## src/rtl/systolic_drain_if.sv

```systemverilog
// Row-stream interface between systolic_drain and its downstream consumer.
// Parameters must match the systolic_drain instance that uses it.
//   row_data_o : N elements of one result row, element j in bits of index j
//   row_idx_o  : index of the row currently presented
//   valid_o    : a beat is presented this cycle
//   last_o     : the presented row is row N-1
//   ready_i    : consumer accepts the beat when valid_o && ready_i at clk rise
// Modports: master = drain side, slave = consumer side.
interface systolic_drain_if #(
  parameter int NUM_BITS = 8,
  parameter int N        = 4
);
  localparam int RW = (N > 1) ? $clog2(N) : 1;

  logic [N-1:0][NUM_BITS-1:0] row_data_o;
  logic [RW-1:0]              row_idx_o;
  logic                       valid_o;
  logic                       last_o;
  logic                       ready_i;

  modport master (
    output row_data_o, row_idx_o, valid_o, last_o,
    input  ready_i
  );

  modport slave (
    input  row_data_o, row_idx_o, valid_o, last_o,
    output ready_i
  );
endinterface

```

## src/rtl/systolic_drain.sv

```systemverilog
// systolic_drain: result-side companion of the systolic array.
// On a done_i pulse the whole N x N result matrix is copied into a local
// snapshot, then streamed out one row per beat over a valid/ready interface,
// so the array can start its next tile while the results drain.
// Ports:
//   clk       : system clock, rising edge
//   rst       : asynchronous, active-high reset
//   C_i       : result matrix, C_i[r][c]; sampled only on an accepted done_i
//   done_i    : one-cycle pulse, C_i is final this cycle
//   row_if    : row stream (master side), see systolic_drain_if
//   busy_o    : a snapshot is held and being streamed
//   overrun_o : one-cycle pulse, a done_i arrived mid-stream and was dropped
module systolic_drain #(
  parameter int NUM_BITS = 8,
  parameter int N        = 4
) (
  input  logic                               clk,
  input  logic                               rst,
  input  logic [N-1:0][N-1:0][NUM_BITS-1:0]  C_i,
  input  logic                               done_i,
  systolic_drain_if.master                   row_if,
  output logic                               busy_o,
  output logic                               overrun_o
);

  localparam int RW = (N > 1) ? $clog2(N) : 1;
  localparam logic [RW-1:0] LAST_ROW = RW'(N - 1);

  typedef enum logic {IDLE, STREAM} state_t;

  state_t                            state_q, state_d;
  logic [RW-1:0]                     row_q, row_d;
  logic                              overrun_q, overrun_d;
  logic                              capture;
  logic                              handshake;
  logic                              at_last;
  logic [N-1:0][N-1:0][NUM_BITS-1:0] snap_q;

  assign handshake = (state_q == STREAM) && row_if.ready_i;
  assign at_last   = (row_q == LAST_ROW);

  // Next-state logic. A done_i is accepted in IDLE, or in STREAM only on the
  // cycle the final row completes its handshake; that back-to-back case
  // recaptures and restarts at row 0 with no idle bubble. Any other done_i
  // during STREAM is dropped and reported on overrun_o.
  always_comb begin
    // NOTE: every signal written here gets a default first so no path
    // leaves it unassigned, which would otherwise infer a latch.
    state_d   = state_q;
    row_d     = row_q;
    overrun_d = 1'b0;
    capture   = 1'b0;
    unique case (state_q)
      IDLE: begin
        if (done_i) begin
          capture = 1'b1;
          row_d   = '0;
          state_d = STREAM;
        end
      end
      STREAM: begin
        if (handshake && at_last) begin
          row_d = '0;
          if (done_i) capture = 1'b1;
          else        state_d = IDLE;
        end else begin
          if (handshake) row_d = row_q + RW'(1);
          if (done_i)    overrun_d = 1'b1;
        end
      end
      default: state_d = IDLE;
    endcase
  end

  always_ff @(posedge clk or posedge rst) begin
    if (rst) begin
      state_q   <= IDLE;
      row_q     <= '0;
      overrun_q <= 1'b0;
    end else begin
      state_q   <= state_d;
      row_q     <= row_d;
      overrun_q <= overrun_d;
    end
  end

  // NOTE: the snapshot is reset deliberately so row_data_o reads zero out of
  // reset; a buffer with no such requirement would normally be left unreset.
  always_ff @(posedge clk or posedge rst) begin
    if (rst)          snap_q <= '0;
    else if (capture) snap_q <= C_i;
  end

  // All outputs come straight from registers, so a stalled beat holds stable
  // and reset clears them without waiting for a clock edge.
  assign row_if.valid_o    = (state_q == STREAM);
  assign row_if.last_o     = (state_q == STREAM) && at_last;
  assign row_if.row_idx_o  = row_q;
  assign row_if.row_data_o = snap_q[row_q];
  assign busy_o            = (state_q == STREAM);
  assign overrun_o         = overrun_q;

endmodule

```

## src/flat_wrapper.sv

```systemverilog
// flat-port wrapper written by rule: the top's interface ports become plain ports
module systolic_drain_flat 
#(
  parameter int NUM_BITS = 8,
  parameter int N        = 4
)
  (clk, rst, C_i, done_i, busy_o, overrun_o, row_if_row_data_o, row_if_row_idx_o, row_if_valid_o, row_if_last_o, row_if_ready_i);
  systolic_drain_if #(.NUM_BITS(NUM_BITS), .N(N)) row_if_i ();
  input  logic clk;
  input  logic rst;
  input  logic [N-1:0][N-1:0][NUM_BITS-1:0] C_i;
  input  logic done_i;
  output logic busy_o;
  output logic overrun_o;
  output wire logic [$bits(row_if_i.row_data_o)-1:0] row_if_row_data_o;
  output wire logic [$bits(row_if_i.row_idx_o)-1:0] row_if_row_idx_o;
  output wire logic [$bits(row_if_i.valid_o)-1:0] row_if_valid_o;
  output wire logic [$bits(row_if_i.last_o)-1:0] row_if_last_o;
  input wire logic [$bits(row_if_i.ready_i)-1:0] row_if_ready_i;
  assign row_if_row_data_o = row_if_i.row_data_o;
  assign row_if_row_idx_o = row_if_i.row_idx_o;
  assign row_if_valid_o = row_if_i.valid_o;
  assign row_if_last_o = row_if_i.last_o;
  assign row_if_i.ready_i = row_if_ready_i;
  systolic_drain #(.NUM_BITS(NUM_BITS), .N(N)) u_core (.clk(clk), .rst(rst), .C_i(C_i), .done_i(done_i), .row_if(row_if_i), .busy_o(busy_o), .overrun_o(overrun_o));
endmodule
```

## config.mk

```make
export PLATFORM = ihp-sg13g2
export DESIGN_NAME = systolic_drain_flat
export DESIGN_NICKNAME = d
export VERILOG_FILES = /design/src/rtl/systolic_drain_if.sv /design/src/rtl/systolic_drain.sv /design/src/flat_wrapper.sv
export SDC_FILE = /design/constraint.sdc
export NUM_CORES = 1
export LEC_CHECK = 0
export ABC_AREA = 1
export BUFFER_PORTS_ARGS = -buffer_cell sg13g2_buf_2
export CAP_MARGIN = 15
export CORE_UTILIZATION = 49
export CTS_CLUSTER_SIZE = 6
export DETAILED_ROUTE_END_ITERATION = 8
export PLACE_DENSITY = 0.7
export SYNTH_ARGS = -nofsm -noshare
export SYNTH_HDL_FRONTEND = slang
export SYNTH_SLANG_ARGS = --single-unit
```

## constraint.sdc

```tcl
create_clock -name clk -period 3.6 [get_ports clk]
set_input_delay 0.36 -clock clk [delete_from_list [all_inputs] [get_ports clk]]
set_output_delay 0.36 -clock clk [all_outputs]
set_load 0.01 [all_outputs]
```

* Yosys cells after proc, flatten, opt, wreduce, memory -nomap -nowiden *
Cells that the tools add are included.
Widths: inputs -> output; s select.

word-level totals
  bits in registers = 132
  output and inout port bits = 38
  logic and storage cells = 42

cells by class
  add/sub/neg operators = 1
  magnitude comparators = 1
  eq/ne operators = 3
  muxes and demuxes = 13
  bitwise gates (word level) = 1
  reduce and logical (&&, ||, !) cells = 4

operators with widths
  kind                 number
  $bmux 32 s2          1
  $mux 32              1
  $mux 2               3
  $mux 1               5
  $pmux 1 s2           2
  $pmux 2 s2           1
  $logic_and 1x1->1    3
  $lt 2x3->1 const B   1
  $ne 3x3->1 const B   1
  $add 2x1->2 const B  1
  $eq 2x2->1 const B   1
  $ne 2x2->1 const B   1
  $reduce_and 2->1     1
  $not 1->1            1

* Depth between registers and ports, before layout *
Gate-level depths: netlist (run 1).

  depth after elaboration = 4
  depth in mapped cells = 10

* Worst setup path after synthesis (run 1) *
OpenSTA, ideal clock, no wires.

  path type = register to output
  from = register u_core.row_q[0], in the netlist u_core.row_if.row_idx_o[0]
  to = output row_if_row_data_o[0]
  data arrival time = 0.721 ns
  slack = 2.519 ns
  cell stages (with the launch flop) = 7
  path buffers = 2
  cell sequence = dfrbpq_1 buf_8 nand2_2 inv_1 buf_1 a22oi_1 nand2_1

on the way
  longest elaborated chain between the ends = 2

ends and longest elaborated chain
  item                           line                  text
  start: declaration             systolic_drain.sv:32  logic [RW-1:0] row_q, row_d;
  start signal: assignment       systolic_drain.sv:82  row_q <= row_d;
  $bmux 32 s2                    systolic_drain.sv:99  assign row_if.row_data_o = snap_q[row_q];
  $mux 32 (not written as such)  systolic_drain.sv:99
  end: declaration               flat_wrapper.sv:15    output wire logic [$bits(row_if_i.row_data_o)-1:0] row_if_row_data_o;

Every way passes these cells. The select of a mux whose other input is x is not followed.

* Worst setup path in the final report (run 1) *
  from = register u_core.row_q[0], in the netlist u_core.row_if.row_idx_o[0]
  to = output row_if_row_data_o[13]

The elaborated chain is that of the path after synthesis.

==> results of run 1 <==
-- tightest hold or removal path: cells and delay by family --
kind | cells | cell delay [ps]
AND/OR/NAND/NOR | 2 | 80
buffers and inverters | 1 | 60
-- metal layers --
metal	global-route usage (%)	vias to the layer above	share of wire (%)	wire length, µm
Metal1	-	3307	-	-
Metal2	25.37	2939	52	15530
Metal3	16.58	112	45	13620
Metal4	0.4469	0	2.8	831
Metal5	0	-	0	0
-- state kept, by name (all words and copies together), names as in the netlist --
signal and cells:
u_core.overrun_o 1, u_core.row_if.row_idx_o 2, u_core.busy_o 1, u_core.snap_q 128
-- worst max-delay path by stage --
stage                                          start                     to  slack, ps
after floorplan                                  rst          u_core.busy_o        780
after global placement                        done_i      u_core.snap_q[80]       1810
after detailed placement  u_core.row_if.row_idx_o[0]      u_core.snap_q[98]       1720
after CTS                 u_core.row_if.row_idx_o[0]  row_if_row_data_o[14]       1340
after global routing      u_core.row_if.row_idx_o[0]  row_if_row_data_o[16]       1150
final                     u_core.row_if.row_idx_o[0]  row_if_row_data_o[13]       1330
-- layout make-up --
cell class	instances	area, µm²
fillers	1377	9898
flip-flops and latches	132	6467
multi-input cells	560	5204
repair buffers	299	2477
clock buffers	49	1504
inverters	6	34.47
clock inverters	4	21.77
-- cell families after synthesis --
kind of cell / count (synthesis) / synth area share (%)
simple gates: 525 / 37.64
buf+inv: 83 / 9.038
flops: 132 / 50.41
compound gates: 35 / 2.918
-- placed cells by master (no fill, tap or decap) --
| master | n |
|---|---|
| sg13g2_nand2_2 | 102 |
| sg13g2_nand2_1 | 193 |
| sg13g2_buf_2 | 169 |
| sg13g2_dfrbpq_1 | 132 |
| sg13g2_buf_1 | 130 |
| sg13g2_nor2b_1 | 1 |
| sg13g2_buf_16 | 16 |
| sg13g2_nor2_1 | 1 |
| sg13g2_inv_2 | 1 |
| sg13g2_a21oi_1 | 2 |
| sg13g2_nand4_1 | 128 |
| sg13g2_nand3_1 | 35 |
| sg13g2_nand2b_1 | 65 |
| sg13g2_o21ai_1 | 1 |
| sg13g2_buf_8 | 33 |
| sg13g2_a22oi_1 | 32 |
| sg13g2_inv_1 | 9 |
-- power by group --
group | switching (mW) | total (mW) | internal (mW)
registers | 0.271 | 3.17 | 2.90
logic | 0.933 | 1.68 | 0.749
clock network | 0.551 | 1.87 | 1.32
==> results.json, run 1 <==
{
  "maxCapViolCount": 0,
  "worst_hold_path_cells": 3,
  "timing.critical_path.depth": 9,
  "postSynthCellCount": 775,
  "area.growth.synth_to_final_pct": 22.43,
  "worstPathArrival_ps": 1910,
  "antenna_cells": 0,
  "worstMarginPinSlew_ps": 364.8,
  "grt_antenna_before_repair": 0,
  "synthesized_area_per_cell_um2": 16.55,
  "clock-skew-final_ps": 3.538,
  "die_h_um": 196.8,
  "synth_largest_area_cell": "sg13g2_dfrbpq_1",
  "total_power_mw": 6.720,
  "drt_iter0_drc": 315,
  "placement.cell_area_um2": 14180,
  "critPathMaxStageDelay_ps": 240,
  "dpl.cell_count": 997,
  "preCtsSetupSlack_ps": 1716,
  "grt_remaining_overflow": 0,
  "setup_viol": 0,
  "rsz0062_at_grt": "false",
  "post_route_setup_slack_ps": 1334,
  "vias_per_cell": 6.055,
  "n_tap_cell": 0,
  "routedWlPerCell_um": 28.56,
  "maximum_number_of_pins_on_one_net_before_global_route_repair": 17,
  "final_nets": 1180,
  "maximum_buffer_depth_of_the_clock_tree": 3,
  "fin_tns_setup_ps": 0,
  "end_kind": "output pin",
  "synth_ff_type": "sg13g2_dfrbpq_1",
  "die_area_um2": 38730,
  "global_route.usage.total_pct": 10.35,
  "cts_inserted_buffers": 49,
  "cts_resized": 0,
  "place_hpwl_um": 23780,
  "critPathTopFamily": "buffers and inverters",
  "fanout_violations": 1,
  "initial_core_util_pct": 50.11,
  "worstRegToRegCells": 10,
  "clock-root-buffer": "sg13g2_buf_8",
  "layoutNonFillerInstCount": 1050,
  "post_synth_num_cell_types": 18,
  "r2r_end": "u_core.snap_q[97]",
  "drt-pass1-iter-count": 5,
  "cp_data_required_time_ps": 3240,
  "worst_hold_slack_ps": 167.2,
  "io_buffer_count": 169,
  "synth.top_cells.by_area": "sg13g2_dfrbpq_1 (50%), sg13g2_nand2_1 (11%), sg13g2_nand4_1 (11%), sg13g2_nand2_2 (8.7%), sg13g2_nand2b_1 (4.6%)",
  "critical_path_s_most_frequent_cell": "sg13g2_buf_1",
  "slew_violations": 0,
  "pin_count": 170,
  "cts_tree": "done",
  "critical_path_peak_fanout": 8,
  "critical_path.startpoint_type": "flip-flop",
  "cts_hold_repair_buffers": 0,
  "timing.critical_path.buf_inv": 6,
  "post_synth_most_frequent_cells": "sg13g2_nand2_1 (193), sg13g2_dfrbpq_1 (132), sg13g2_nand4_1 (128)",
  "r2r_setup_slack_ps": 1700,
  "post_route_cells_drive_above_1_share_pct": 30.57,
  "fin_area_um2": 15710,
  "ir_worst_vdd_mv": 7.426,
  "grt_pass1_wl_um": 45840,
  "worst_hold_path.endpoint": "u_core.snap_q[113]",
  "routed_wl_um": 29990,
  "criticalPathCategory": "reg2out",
  "slowest_stage": "sg13g2_dfrbpq_1",
  "detailroute.via_count": 6358,
  "final-hold-violation-count": 0,
  "timing.fmax_mhz": 441.2,
  "reg2reg_from": "u_core.row_if.row_idx_o[0]",
  "routability_cong": 0.5621,
  "yosysWarningCount": 1,
  "detail-route-antenna-nets": 0,
  "final.period_utilization_pct": 62.95,
  "p_per_area_nw_per_um2": 427.8,
  "ys_ff_latch": 132,
  "clock_transition_at_the_registers_of_the_reported_paths_ps": 20,
  "postLayoutCoreUtil_pct": 61.35,
  "worst_hold_path_type": "in2reg",
  "cts_setup_buffers": 0,
  "placeableCoreArea_um2": 25600,
  "most_numerous_cell_in_the_yosys_netlist": "sg13g2_nand2_1",
  "path_cells": "buf_1, nand2_2, inv_1, buf_1, buf_1, buf_1, a22oi_1, nand2_1, buf_2",
  "first_global_vias": 6674,
  "die_width_um": 196.8,
  "worstSkewPairLatency_ps": 370,
  "cts.sinks": 132,
  "drc_violation_count_after_routing": 0,
  "ctsHtreeMaxLevel": 5,
  "post-route-min-period_ps": 2266,
  "power_leakage_nw": 719.7,
  "postSynthNetCount": 907,
  "post_synth_instance_area_um2": 12830,
  "timing.slew.headroom_pct": 85.45,
  "violations": "max-fanout violations",
  "synth_top_area_share_pct": 50.41,
  "worst_hold_startpoint": "C_i[113]",
  "core.rowCount": 42,
  "outcome": "finished, violations left",
  "synth_sequential_area_ratio_pct": 50.41
}
Note: power is estimated with default switching activity, not from simulation.
==> inputs of run 2 (changes only) <==
Settings changed: ABC_AREA 1 to 0, PLACE_DENSITY 0.7 to 0.72.
Clock period 3.6 ns to 2.1 ns, I/O delays scaled along.
==> results.json, run 2 <==
{
  "grt_pass1_wl_um": 30960,
  "fanout_violations": 1,
  "ctsHtreeMaxLevel": 5,
  "detail-route-antenna-nets": 0,
  "flip_flop_count_of_the_largest_register_all_copies_and_words_added": 128,
  "fin_tns_setup_ps": 0,
  "drt_iter0_drc": 112,
  "final-hold-violation-count": 0,
  "grt_antenna_before_repair": 0,
  "path_cells": "buf_1, buf_1, mux4_1, buf_2",
  "maximum_buffer_depth_of_the_clock_tree": 3,
  "placement.cell_area_um2": 12160,
  "post_synth_most_frequent_cells": "sg13g2_dfrbpq_1 (132), sg13g2_mux2_1 (128), sg13g2_mux4_1 (32)",
  "global_route.usage.total_pct": 8.219,
  "maxCapViolCount": 0,
  "synth_sequential_area_ratio_pct": 59.48,
  "most_numerous_cell_in_the_yosys_netlist": "sg13g2_dfrbpq_1",
  "routed_wl_um": 21430,
  "cts.sinks": 132,
  "routability_cong": 0.5355,
  "placeableCoreArea_um2": 21870,
  "worstMarginPinSlew_ps": 407.6,
  "synth_largest_area_cell": "sg13g2_dfrbpq_1",
  "cts_resized": 0,
  "cp_data_required_time_ps": 1890,
  "timing.fmax_mhz": 519.5,
  "place_hpwl_um": 15880,
  "cts_setup_buffers": 0,
  "n_tap_cell": 0,
  "synth_ff_type": "sg13g2_dfrbpq_1",
  "post_synth_num_cell_types": 18,
  "outcome": "finished, violations left",
  "rsz0062_at_grt": "false",
  "core.rowCount": 39,
  "violations": "max-fanout violations",
  "criticalPathCategory": "reg2out",
  "critical_path.startpoint_type": "flip-flop",
  "worst_hold_path_type": "in2reg",
  "critical_path_peak_fanout": 8,
  "fin_area_um2": 14510,
  "ys_ff_latch": 132,
  "p_per_area_nw_per_um2": 789.1,
  "end_kind": "output pin",
  "die_width_um": 184.0,
  "maximum_number_of_pins_on_one_net_before_global_route_repair": 17,
  "postSynthCellCount": 333,
  "synth.top_cells.by_area": "sg13g2_dfrbpq_1 (59%), sg13g2_mux2_1 (21%), sg13g2_mux4_1 (11%), sg13g2_buf_16 (5.4%), sg13g2_buf_8 (0.43%)",
  "first_global_vias": 4306,
  "slowest_stage": "sg13g2_buf_1",
  "vias_per_cell": 6.017,
  "clock_transition_at_the_registers_of_the_reported_paths_ps": 30,
  "yosysWarningCount": 1,
  "grt_remaining_overflow": 0,
  "post_route_cells_drive_above_1_share_pct": 34.99,
  "critPathMaxStageDelay_ps": 400,
  "layout_commonest_cell": "sg13g2_buf_2",
  "post_synth_instance_area_um2": 10870,
  "synthesized_area_per_cell_um2": 32.65,
  "worstPathArrival_ps": 1720,
  "postSynthNetCount": 465,
  "final_nets": 773,
  "cts_tree": "done",
  "timing.slew.headroom_pct": 83.74,
  "drt-pass1-iter-count": 4,
  "worstSkewPairLatency_ps": 370,
  "io_buffer_count": 169,
  "die_area_um2": 33840,
  "detailroute.via_count": 3869,
  "area.growth.synth_to_final_pct": 33.43,
  "drc_violation_count_after_routing": 0,
  "power_leakage_nw": 607.4,
  "clock-root-buffer": "sg13g2_buf_8",
  "largest-register": "u_core.snap_q",
  "antenna_cells": 0,
  "cts_hold_repair_buffers": 0,
  "ir_worst_vdd_mv": 19.63,
  "die_h_um": 184.0,
  "setup_viol": 0,
  "routedWlPerCell_um": 33.33,
  "final.period_utilization_pct": 91.67,
  "critical_path_s_most_frequent_cell": "sg13g2_buf_1",
  "clock-skew-final_ps": 16.23,
  "post-route-min-period_ps": 1925,
  "pin_count": 170,
  "slew_violations": 0,
  "initial_core_util_pct": 49.72,
  "cts_inserted_buffers": 49,
  "synth_top_area_share_pct": 59.48,
  "most-common-layout-cells": "sg13g2_buf_2 (173), sg13g2_dfrbpq_1 (132), sg13g2_mux2_1 (128), sg13g2_buf_1 (57), sg13g2_dlygate4sd3_1 (50)"
}
## run 2: path summary, 6_finish.rpt
kind	start	endpoint	slack [ps]	cells after the start
hold reg to reg	u_core.snap_q[48]	u_core.snap_q[48]	310	1
min in group asynchronous	rst	u_core.snap_q[9]	140	2
setup / recovery	u_core.row_if.row_idx_o[1]	row_if_row_data_o[24]	170	4
max in group asynchronous	rst	u_core.snap_q[39]	1280	5
setup reg to reg	u_core.row_if.row_idx_o[1]	u_core.snap_q[44]	630	5
hold / removal	C_i[14]	u_core.snap_q[14]	40	2
## run 2: per-stage QoR
step	power (mW)	setup WS (ps)	hold WS, ps	instances	util [%]
floorplan	7.459	528.1	298.5	333	-
global placement	8.172	617.2	307.7	540	55.63
detailed placement	8.260	549.9	309.5	540	55.63
CTS	11.47	153.0	12.88	593	62.61
global route	11.92	31.13	0.1553	643	66.34
finish	11.45	174.9	37.93	643	66.34
## run 2: kinds of logic (layout without fill, tap and decap cells)
logic type             after synthesis  after routing  share of synthesized area [%]
AOI/OAI and AO/OA                    6              6                         0.5841
buffers and inverters               27            337                          6.659
DFF                                132            132                          59.48
muxes                              160            160                          32.58
and+or+nand+nor                      8              8                         0.7009
## run 2: final cells by class
cell class,instances,area [µm²]
inverters,3,18.14
multi-input cells,174,3681
fillers,928,7359
clock inverters,4,21.77
repair buffers,281,2814
clock buffers,49,1504
flip-flops and latches,132,6467
## run 2: power by group
| group | switching [mW] | internal (mW) | total [mW] |
|---|---|---|---|
| clock network | 0.913 | 2.26 | 3.17 |
| logic | 0.968 | 1.78 | 2.75 |
| registers | 0.423 | 5.10 | 5.52 |
| total | 2.30 | 9.14 | 11.4 |
## run 2: critical path, delay by kind of cell (launching register included)
kind / cells / cell delay [ps]
buffers and inverters: 3 / 750
multiplexers: 1 / 350
flip-flops: 1 / 240
## run 2: routing by layer
metal	GRT usage (%)	wire, µm	part of all wire, %
Metal2	18.59	10880	51
Metal3	14.62	10400	49
Metal4	0	132	0.62
Metal5	0	20	0.093
==> inputs of run 3 (changes only) <==
Settings changed: ABC_AREA 0 to default, REMOVE_ABC_BUFFERS from default to 1.
==> results.json, run 3 (synthesized netlist as in run 2, its figures left out) <==
{
  "outcome": "finished, violations left",
  "violations": "max-fanout violations",
  "routed_wl_um": 21110,
  "first_global_vias": 4196,
  "worstPathArrival_ps": 1690,
  "vias_per_cell": 6.000,
  "cts.sinks": 132,
  "cts_inserted_buffers": 49,
  "die_width_um": 184.0,
  "die_h_um": 184.0,
  "placement.cell_area_um2": 12190,
  "ctsHtreeMaxLevel": 5,
  "criticalPathCategory": "reg2out",
  "routability_cong": 0.5445,
  "worst_hold_slack_ps": 31.23,
  "most-common-layout-cells": "sg13g2_buf_2 (180), sg13g2_dfrbpq_1 (132), sg13g2_mux2_1 (128), sg13g2_buf_1 (48), sg13g2_dlygate4sd3_1 (37)",
  "setup_viol": 0,
  "detail-route-antenna-nets": 0,
  "clock-skew-final_ps": 15.03,
  "io_buffer_count": 169,
  "end_kind": "output pin",
  "fanout_violations": 1,
  "layout.filler_cells": 946,
  "clock-root-buffer": "sg13g2_buf_8",
  "power_leakage_nw": 613.9,
  "worst_hold_path_type": "in2reg",
  "cp_data_required_time_ps": 1890,
  "global_route.usage.total_pct": 8.217,
  "area.growth.synth_to_final_pct": 31.74,
  "preCtsSetupSlack_ps": 589.2,
  "drc_violation_count_after_routing": 0,
  "p_per_area_nw_per_um2": 799.5,
  "dpl.cell_count": 539,
  "flip_flop_count_of_the_largest_register_all_copies_and_words_added": 128,
  "cts_tree": "done",
  "pin_count": 170,
  "fin_tns_setup_ps": 0,
  "antenna_cells": 0,
  "detailroute.via_count": 3774,
  "fin_area_um2": 14320,
  "post_route_setup_slack_ps": 197.8,
  "placeableCoreArea_um2": 21870,
  "largest-register": "u_core.snap_q",
  "clock_transition_at_the_registers_of_the_reported_paths_ps": 30,
  "place_hpwl_um": 15700,
  "core.rowCount": 39,
  "grt_pass1_wl_um": 31100,
  "critical_path.startpoint_type": "flip-flop",
  "final.period_utilization_pct": 90.58,
  "drt-pass1-iter-count": 4,
  "final_nets": 759,
  "timing.fmax_mhz": 525.7,
  "initial_core_util_pct": 49.72,
  "post_route_cells_drive_above_1_share_pct": 36.88,
  "final-hold-violation-count": 0,
  "layout_commonest_cell": "sg13g2_buf_2",
  "maximum_number_of_pins_on_one_net_before_global_route_repair": 17,
  "maximum_buffer_depth_of_the_clock_tree": 3,
  "grt_remaining_overflow": 0,
  "n_tap_cell": 0,
  "critical_path_peak_fanout": 8,
  "cts_setup_buffers": 0,
  "rsz0062_at_grt": "false",
  "post-route-min-period_ps": 1902,
  "ir_worst_vdd_mv": 10.45,
  "slew_violations": 0,
  "routedWlPerCell_um": 33.56,
  "drt_iter0_drc": 195,
  "die_area_um2": 33840,
  "layoutNonFillerInstCount": 629,
  "worstSkewPairLatency_ps": 370,
  "grt_antenna_before_repair": 0,
  "worstMarginPinSlew_ps": 415.1,
  "timing.slew.headroom_pct": 83.45,
  "maxCapViolCount": 0
}
## run 3: changes by cell type in the layout (fill, tap and decap cells not counted), sizes merged
cell and change:
buf -1, dlygate4sd3 -13
## run 3: area by class of cell
cell class | instances | area, µm² | area share, %
Clock buffer | 49 | 1504 | 10.50
Timing Repair Buffer | 267 | 2633 | 18.38
Clock inverter | 4 | 21.77 | 0.1520
Sequential cell | 132 | 6467 | 45.15
Multi-Input combinational cell | 174 | 3681 | 25.70
Inverter | 3 | 16.33 | 0.1140
## run 3: routing by layer
metal   routed length, µm  vias to the layer above  part of all wire [%]  global-route usage [%]
Metal3               9882                       21                    47                   13.89
Metal2              11080                     1762                    53                   19.35
Metal4                145                        0                  0.69                  0.1726
Metal5                  0                        -                     0                       0
Metal1                  -                     1991                     -                       -
## run 3: final timing paths
kind                                             from                     to  cells after the start  slack, ps
min in group asynchronous                         rst      u_core.snap_q[99]                      3        340
max reg2reg                u_core.row_if.row_idx_o[0]      u_core.snap_q[34]                      5        570
min                                           C_i[42]      u_core.snap_q[42]                      2         30
min reg2reg                         u_core.snap_q[53]      u_core.snap_q[53]                      1        310
max in group asynchronous                         rst      u_core.snap_q[76]                      5       1230
max                        u_core.row_if.row_idx_o[1]  row_if_row_data_o[30]                      4        200
## run 3: what timing repair did
item	in CTS	in global routing
hold endpoints to repair	0	38
gates resized for setup	0	0
hold buffers	0	37
## run 3: per-stage QoR
step	power [mW]	utilization, %
after floorplan	7.565	-
after global placement	8.188	55.76
after detailed placement	8.262	55.76
after CTS	11.47	62.74
after global routing	11.92	65.50
final	11.45	65.50
## run 3: critical path: stages (launching register included)
cell and delay [ps]:
sg13g2_dfrbpq_1 190, sg13g2_buf_1 270, sg13g2_buf_1 410, sg13g2_mux4_1 340, sg13g2_buf_2 100
## run 3: power breakdown
| part | switching, mW | internal, mW | total (mW) |
|---|---|---|---|
| registers | 0.429 | 5.10 | 5.53 |
| logic | 0.975 | 1.78 | 2.76 |
| clock network | 0.904 | 2.26 | 3.16 |
